[src/rtl/ncc_pkg.sv]
// Shared types and default geometry for the NCC load controller and its raster counter.
package ncc_pkg;

   typedef enum logic [1:0] {
      ST_IDLE      = 2'd0,
      ST_LOAD_DESC = 2'd1,
      ST_LOAD_WIN  = 2'd2,
      ST_CORR      = 2'd3
   } ncc_ctrl_state_t;

   localparam int NCC_DESC_PIXELS = 256;
   localparam int NCC_WIN_ROWS    = 16;
   localparam int NCC_WIN_COLS    = 80;

   // Counter width that never collapses to zero bits for degenerate sizes.
   function automatic int ncc_cw(input int n);
      return (n > 1) ? $clog2(n) : 1;
   endfunction

endpackage

[src/rtl/ncc_raster_counter.sv]
// Row/column raster counter: col runs 0..COLS-1, then wraps and advances row.
module ncc_raster_counter
   import ncc_pkg::*;
#(
   parameter int ROWS = NCC_WIN_ROWS,
   parameter int COLS = NCC_WIN_COLS,
   parameter int RW   = ncc_cw(ROWS),
   parameter int CW   = ncc_cw(COLS)
) (
   input  logic          clk,
   input  logic          rst_n,
   input  logic          clr,
   input  logic          en,
   output logic [RW-1:0] row,
   output logic [CW-1:0] col,
   output logic          last
);

   logic [RW-1:0] row_r;
   logic [CW-1:0] col_r;
   logic          col_end_s;
   logic          row_end_s;

   // End-of-line / end-of-frame decode.
   always_comb begin
      col_end_s = (col_r == CW'(COLS - 1));
      row_end_s = (row_r == RW'(ROWS - 1));
      last      = col_end_s && row_end_s;
      row       = row_r;
      col       = col_r;
   end

   // Raster position; clear dominates enable.
   always_ff @(posedge clk or negedge rst_n) begin
      if (!rst_n) begin
         row_r <= '0;
         col_r <= '0;
      end else if (clr) begin
         row_r <= '0;
         col_r <= '0;
      end else if (en) begin
         if (col_end_s) begin
            col_r <= '0;
            row_r <= row_end_s ? '0 : row_r + RW'(1);
         end else begin
            col_r <= col_r + CW'(1);
         end
      end else begin
         row_r <= row_r;
         col_r <= col_r;
      end
   end

endmodule

[src/rtl/ncc_load_ctrl.sv]
// NCC load sequencer: descriptor bytes, then window BRAMs in raster order, then correlation handoff.
// Optional NCC_CTRL_KEEP_DESC_EN adds keepDesc to reuse a previously loaded descriptor.
module ncc_load_ctrl
   import ncc_pkg::*;
#(
   parameter int DESC_PIXELS = NCC_DESC_PIXELS,
   parameter int WIN_ROWS    = NCC_WIN_ROWS,
   parameter int WIN_COLS    = NCC_WIN_COLS
) (
   input  logic                        clk,
   input  logic                        rst_n,
   input  logic                        start,
   input  logic                        abort,
`ifdef NCC_CTRL_KEEP_DESC_EN
   input  logic                        keepDesc,
`endif
   input  logic [7:0]                  pciIn,
   input  logic                        pciValid,
   output logic                        pciReady,
   output logic                        descShift,
   output logic [WIN_ROWS-1:0]         winWrite,
   output logic [$clog2(WIN_COLS)-1:0] winAddr,
   output logic [7:0]                  winData,
   output logic                        corrStart,
   input  logic                        corrDone,
   output logic                        busy,
   output logic                        done
);

   localparam int DW = ncc_cw(DESC_PIXELS);
   localparam int RW = ncc_cw(WIN_ROWS);
   localparam int CW = $clog2(WIN_COLS);

   ncc_ctrl_state_t state_r;
   logic [DW-1:0]   desc_count_r;
   logic            corr_start_r;
   logic            done_r;
   logic            busy_r;
   logic [RW-1:0]   row_s;
   logic [CW-1:0]   col_s;
   logic            win_last_s;
   logic            in_desc_s;
   logic            in_win_s;
   logic            accept_s;
   logic            win_en_s;
   logic            win_clr_s;
   logic            skip_desc_s;
`ifdef NCC_CTRL_KEEP_DESC_EN
   logic            desc_valid_r;
`endif

   // Byte-path steering; abort masks ready and every strobe in the same cycle.
   always_comb begin
      in_desc_s = (state_r == ST_LOAD_DESC) && !abort;
      in_win_s  = (state_r == ST_LOAD_WIN) && !abort;
      pciReady  = in_desc_s || in_win_s;
      accept_s  = pciValid && pciReady;
      descShift = in_desc_s && pciValid;
      winWrite  = '0;
      if (in_win_s && pciValid) begin
         winWrite[row_s] = 1'b1;
      end else begin
         winWrite = '0;
      end
      winAddr   = in_win_s ? col_s : '0;
      winData   = in_win_s ? pciIn : 8'd0;
      win_en_s  = accept_s && in_win_s;
      win_clr_s = abort || (state_r == ST_IDLE);
   end

   // Descriptor reuse decision for the next start.
   always_comb begin
`ifdef NCC_CTRL_KEEP_DESC_EN
      skip_desc_s = keepDesc && desc_valid_r;
`else
      skip_desc_s = 1'b0;
`endif
   end

   ncc_raster_counter #(
      .ROWS (WIN_ROWS),
      .COLS (WIN_COLS),
      .RW   (RW),
      .CW   (CW)
   ) u_raster (
      .clk   (clk),
      .rst_n (rst_n),
      .clr   (win_clr_s),
      .en    (win_en_s),
      .row   (row_s),
      .col   (col_s),
      .last  (win_last_s)
   );

   // Job sequencer with registered corrStart/done/busy; abort overrides everything.
   always_ff @(posedge clk or negedge rst_n) begin
      if (!rst_n) begin
         state_r      <= ST_IDLE;
         desc_count_r <= '0;
         corr_start_r <= 1'b0;
         done_r       <= 1'b0;
         busy_r       <= 1'b0;
`ifdef NCC_CTRL_KEEP_DESC_EN
         desc_valid_r <= 1'b0;
`endif
      end else begin
         corr_start_r <= 1'b0;
         done_r       <= 1'b0;
         if (abort) begin
            state_r      <= ST_IDLE;
            desc_count_r <= '0;
            busy_r       <= 1'b0;
`ifdef NCC_CTRL_KEEP_DESC_EN
            if (state_r == ST_LOAD_DESC) begin
               desc_valid_r <= 1'b0;
            end else begin
               desc_valid_r <= desc_valid_r;
            end
`endif
         end else begin
            case (state_r)
               ST_IDLE: begin
                  desc_count_r <= '0;
                  if (start) begin
                     state_r <= skip_desc_s ? ST_LOAD_WIN : ST_LOAD_DESC;
                     busy_r  <= 1'b1;
                  end else begin
                     state_r <= ST_IDLE;
                     busy_r  <= 1'b0;
                  end
               end
               ST_LOAD_DESC: begin
                  if (accept_s) begin
                     desc_count_r <= desc_count_r + DW'(1);
                     if (desc_count_r == DW'(DESC_PIXELS - 1)) begin
                        state_r <= ST_LOAD_WIN;
`ifdef NCC_CTRL_KEEP_DESC_EN
                        desc_valid_r <= 1'b1;
`endif
                     end else begin
                        state_r <= ST_LOAD_DESC;
                     end
                  end else begin
                     desc_count_r <= desc_count_r;
                  end
               end
               ST_LOAD_WIN: begin
                  if (accept_s && win_last_s) begin
                     state_r      <= ST_CORR;
                     corr_start_r <= 1'b1;
                  end else begin
                     state_r <= ST_LOAD_WIN;
                  end
               end
               ST_CORR: begin
                  // corrDone alongside the launch pulse belongs to a stale job.
                  if (corrDone && !corr_start_r) begin
                     state_r <= ST_IDLE;
                     busy_r  <= 1'b0;
                     done_r  <= 1'b1;
                  end else begin
                     state_r <= ST_CORR;
                  end
               end
               default: begin
                  state_r      <= ST_IDLE;
                  desc_count_r <= '0;
                  busy_r       <= 1'b0;
               end
            endcase
         end
      end
   end

   assign corrStart = corr_start_r;
   assign done      = done_r;
   assign busy      = busy_r;

endmodule

[config.mk]
export PLATFORM = asap7
export DESIGN_NAME = ncc_load_ctrl
export DESIGN_NICKNAME = d
export VERILOG_FILES = /design/src/rtl/ncc_pkg.sv /design/src/rtl/ncc_raster_counter.sv /design/src/rtl/ncc_load_ctrl.sv
export SDC_FILE = /design/constraint.sdc
export NUM_CORES = 1
export LEC_CHECK = 0
export ABC_AREA = 1
export BUFFER_PORTS_ARGS = -buffer_cell BUFx2_ASAP7_75t_R
export CELL_PAD_IN_SITES_DETAIL_PLACEMENT = 1
export CELL_PAD_IN_SITES_GLOBAL_PLACEMENT = 2
export CORE_ASPECT_RATIO = 0.75
export CORE_MARGIN = 1.5
export CORE_UTILIZATION = 37
export CORNER = BC
export DETAILED_ROUTE_END_ITERATION = 8
export GPL_TIMING_DRIVEN = 0
export MAX_ROUTING_LAYER = M5
export PLACE_DENSITY_LB_ADDON = 0.25
export SLEW_MARGIN = 5
export SYNTH_ARGS = -nofsm -noshare
export SYNTH_HDL_FRONTEND = slang
export SYNTH_SLANG_ARGS = --single-unit
[constraint.sdc]
# times in ps, capacitances in fF
create_clock -name clk -period 460 [get_ports clk]
set_input_delay 23 -clock clk [delete_from_list [all_inputs] [get_ports clk]]
set_output_delay 23 -clock clk [all_outputs]
set_load 1 [all_outputs]
Word level (Yosys, flattened, before mapping)
Cells that the tools add are included.
Word-level totals
  bits in registers: 24
  latch bits: 0
  bits in writable memories: 0
  memory bits (read-only): 0
  input port bits: 14
  logic and storage cells: 74
  memories: 0
Operators by class
  $add $sub $neg: 3
  multipliers: 0
  div/mod/pow operators: 0
  $lt $le $gt $ge: 2
  equality and inequality tests: 8
  shift-type cells: 0
  muxes and demuxes: 32
  bitwise gates (word level): 0
  reduce and logical (&&, ||, !) cells: 22
Operator list (number)
  $mux W7: 4
  $mux W8: 3
  $mux W16: 1
  $mux W4: 4
  $pmux W8 S2: 1
  $mux W1: 12
  $logic_and A1 B1 Y1: 10
  $add A8 B1 Y8 const B: 1
  $eq A8 B8 Y1 const B: 1
  $mux W2: 4
  $pmux W2 S4: 1
  $add A7 B1 Y7 const B: 1
  $eq A7 B7 Y1 const B: 1
  $ne A3 B3 Y1 const B: 2
  $reduce_and A2 Y1: 3
  $reduce_bool A3 Y1: 2
  $lt A4 B5 Y1 const B: 1
  $add A4 B1 Y4 const B: 1
  $demux W1 S4: 1
  $eq A2 B2 Y1 const B: 2
  $eq A4 B4 Y1 const B: 1
  $ge A4 B1 Y1 const B: 1
  $reduce_bool A2 Y1: 2
  $eq A2 B1 Y1 const B: 1
  4 further kinds: 6

Longest topological paths before layout
  depth in word-level cells: 8
  depth in mapped cells: 8
  mapped depth without buffers: 8

By module
From an unflattened synthesis, not the netlist that was laid out.
Second synthesis, totals
  cell total of the unflattened synthesis: 231
  area total of the unflattened synthesis: 28.125 sq um
Modules (own cells, without submodules)
  ncc_load_ctrl: times used 1, cells an instance 144, area an instance 17.000 sq um, sequential area each 4.928 sq um
  ncc_raster_counter: times used 1, cells an instance 87, area an instance 11.125 sq um, sequential area each 4.170 sq um

Least setup slack after synthesis
Ideal clock, no wire load.
  path kind: register -> register
  start: reg u_raster.col_r[0] (netlist: u_raster.col[0])
  end: reg u_raster.row_r[0] (netlist: u_raster.row[0])
  arrival time: 167.2 ps
  setup slack: 277.8 ps
  stages on the path, launching flop included: 9
  period minus slack after synthesis: 182.2 ps
  cells stage by stage: DFFASRHQNx1 -> NOR2x2 -> NAND2x2 -> INVx4 -> NAND2x2 -> NAND2x1 -> NAND2x2 -> NAND2x1 -> NAND2x1
On the way
  word-level cells in the longest chain between the ends: 3
RTL lines
  start, declared: RTL line ncc_raster_counter.sv:20  | logic [CW-1:0] col_r;
  start signal, assigned: RTL line ncc_raster_counter.sv:46  | col_r <= col_r + CW'(1);
  start signal, assigned: RTL line ncc_raster_counter.sv:50  | col_r <= col_r;
  $eq A7 B7 Y1: RTL line ncc_raster_counter.sv:26  | col_end_s = (col_r == CW'(COLS - 1));
  $reduce_bool A2 Y1 (no source line)
  $reduce_and A2 Y1 (no source line)
  end signal, assigned: RTL line ncc_raster_counter.sv:44  | row_r <= row_end_s ? '0 : row_r + RW'(1);
  end signal, assigned: RTL line ncc_raster_counter.sv:49  | row_r <= row_r;
  end, declared: RTL line ncc_raster_counter.sv:19  | logic [RW-1:0] row_r;
Every way passes these cells.
A chain may end at the register's enable or synchronous reset.

Final worst setup path
  start: reg state_r[1]
  end: out winWrite[8]
On the way
  word-level cells in the longest chain between the ends: 4
RTL lines
  start, declared: RTL line ncc_load_ctrl.sv:34  | ncc_ctrl_state_t state_r;
  start signal, assigned: RTL line ncc_load_ctrl.sv:125  | state_r <= skip_desc_s ? ST_LOAD_WIN : ST_LOAD_DESC;
  $eq A2 B2 Y1: RTL line ncc_load_ctrl.sv:55  | in_win_s = (state_r == ST_LOAD_WIN) && !abort;
  $logic_and A1 B1 Y1: RTL line ncc_load_ctrl.sv:55
  $logic_and A1 B1 Y1: RTL line ncc_load_ctrl.sv:60  | if (in_win_s && pciValid) begin
  $mux W16: RTL line ncc_load_ctrl.sv:60
  end, declared: RTL line ncc_load_ctrl.sv:21  | output logic [WIN_ROWS-1:0] winWrite,
Every way passes these cells.

==> metrics.md <==
| Metric | Value |
|---|---|
| Endpoints failing hold | `0` |
| Starting density of the core | `38.0%` |
| Critical Path AT | `about 220 ps` |
| Largest net degree at the start of global routing | `25` |
| Routed Wire Length | `555 um` |
| Pwr Total | `roughly 150 uW` |
| GP Congestion | `between 0.5 and 0.6` |
| Pwr/cell area | `4610 nW/um^2` |
| Crit path required time | `between 400 and 500 ps` |
| Die outline area | `128 um^2` |
| Share of the synthesized area in the top cell type | `35.8%` |
| Max layer used | `M5` |
| CTS sink count | `24` |
| Fin Setup TNS | `0 ps` |
| Top_reg_cell synth | `DFFASRHQNx1` |
| Seq/Total Area, Yosys | `35.8%` |
| Area after DPL | `31.5 um^2` |
| M2 WL | `270 um` |
| Yosys cell types | `30` |
| M4 Wirelength | `37 um` |
| Drt wl/cell | `1.68 um` |
| CTS tree | `done` |
| Nets@finish | `293` |
| P_leak | `16.2 nW` |
| Rel. slew slack | `73.9%` |
| Ant diodes | `0` |
| Post-DR vias/cell | `5.85` |
| Count leader, synth | `AND3x1` |
| Status | `finished clean` |
| Clock Path Buffers | `2` |
| Clock Latency Late Sink | `approximately 38 ps` |
| Crit path time final | `247 ps` |
| DR vias | `1931` |
| CTS Root Cell | `BUFx2` |
| Drt first pass iters | `2` |
| Residual DRC | `0` |
| Vias in the first global route | `~1900` |
| VDD IR max | `1.31 mV` |
| Ys async rst share | `100%` |
| Synth top cells by count | `28 x AND3x1, 26 x NOR2x1, 25 x INVx1` |
| Avg Cell Area, Syn | `0.128 um^2` |
| Startpoint type of the worst setup path | `register` |
| Setup violations, final | `0` |
| Global-route wire length before repair | `893 um` |
| Fin crit share | `53.7%` |
| Mapped Area | `approximately 25 um^2` |
| Highest achievable clock rate | `4050 MHz` |
| Cell area after layout | `32.0 um^2` |
| GRT Util Overall | `under 10%` |
| Die W | `12.6 um` |
| CTS H-Tree Depth | `1` |
| Post-DP HPWL | `450 um` |
| I/O Pins | `50` |
| GRT overflow | `0` |
| Worst-margin pin slew | `83.6 ps` |
| Synth Instances | `199` |
| Max Transition Viols Final | `0` |
| Worst setup EP type | `primary output` |
| Num CTS Buffers | `3` |
| Synth warn | `1` |
| Clk_skew | `3.80 ps` |
| R2R depth | `8` |
| Area delta synth->final | `26.0%` |
| Die Span Y | `10.2 um` |
| Buffers on Ports | `slightly below 50` |
| Critical path class | `reg2out` |
| Site Rows | `26` |
| FF+latch count, synth | `24` |
| RSZ-0062 raised after global routing | `false` |
| Final Hold Slack | `between 2 and 2.5 ps` |
| Starting DRT DRC Count | `37` |
| Share of cells above drive strength 1 | `~33%` |
| M3 wire len | `219 um` |
| Cell accounting for the most synthesized area | `DFFASRHQNx1` |
| Routed Antenna Nets | `0` |
| Clk slew on worst S/H paths | `31 ps` |
| CP max FO | `10` |
| Hold/Removal Path Class | `in2async` |
| Top cells by area, synth | `DFFASRHQNx1 36%, AND3x1 9.6%, NOR2x1 9.0%` |
| Max-Cap Viols | `0` |
| CORE AREA | `66.7 um^2` |
## routing by layer
layer  track usage [%]  vias to the layer above
M5                1.82                        0
M3                9.05                       75
M7                   -                        -
M6                   -                        0
M4                1.80                       26
M2                13.7                     1052
M1                   -                      778
## stage by stage
stage | setup slack, ps | std cells | util (%)
finish | 213 | 330 | 47.9
global route | 202 | 330 | 47.9
CTS | 211 | 330 | 47.9
detailed placement | 258 | 323 | 47.2
global placement | 258 | 323 | 47.2
floorplan | 278 | 222 | -
## path summary, 6_finish.rpt
check,slack [ps],from,end
max in group asynchronous,436,rst_n,state_r[0]
max reg2reg,261,u_raster.col[0],u_raster.row[3]
min in group clk,11,abort,done
min,2,rst_n,desc_count_r[4]
min reg2reg,38,busy,busy
max,213,state_r[1],winWrite[8]
## final cells by class
| cell class | count | area, um^2 |
|---|---|---|
| timing repair buffer | 52 | 3.79 |
| clock inverter | 1 | 0.0729 |
| tap | 52 | 1.52 |
| multi-input combinational | 141 | 14.5 |
| fill | 471 | 34.7 |
| sequential | 24 | 9.10 |
| inverter | 29 | 1.36 |
| buffer | 4 | 0.365 |
| clock buffer | 3 | 0.219 |
| tie | 24 | 1.05 |
## critical path: stages (launching register included)
cell and delay (ps):
DFFASRHQNx1 47, BUFx6f 19, NOR2x2 19, NAND2x2 24, NOR2x2 15, AND3x1 27, AND3x1 20, BUFx2 14
## state kept, by name (all words and copies together), names as in the netlist
signal / flops
busy: 1
state_r: 2
u_raster.col: 7
done: 1
desc_count_r: 8
corrStart: 1
u_raster.row: 4
## cells in the final DEF (no fill, tap or decap), drive strengths merged
master,count
BUF,59
NOR2,31
INV,30
AND3,28
NAND2,25
DFFASRHQN,24
TIEHI,24
AO21,11
AND2,9
OAI21,8
AOI21,7
OA21,5
OR4,3
NOR3,2
OAI22,2
XOR2,2
AO22,2
NAND3,2
OR3,1
OR2,1
AOI221,1
AOI211,1
## power breakdown
group          internal, mW  switching, mW
logic                0.0196         0.0335
registers            0.0517        0.00628
clock network        0.0103         0.0260
total                0.0815         0.0658
## cells by family (layout without fill, tap and decap cells)
| logic type | Yosys count | count (layout) | share of synthesized area (%) |
|---|---|---|---|
| buffers and inverters | 33 | 89 | 6.78 |
| AOI/OAI and AO/OA | 37 | 37 | 16.4 |
| DFF | 24 | 24 | 35.8 |
| xor gates and xnor gates | 2 | 2 | 1.26 |
| other | 1 | 24 | 0.172 |
| and+or+nand+nor | 102 | 102 | 39.5 |
## what timing repair did
action,in CTS,in global routing
endpoints found under the setup margin,0,0
setup buffers,0,0
hold buffers,3,0
hold endpoints to repair,26,0
gates resized for setup,0,0
No activity file was read; power rests on OpenSTA's default activity.
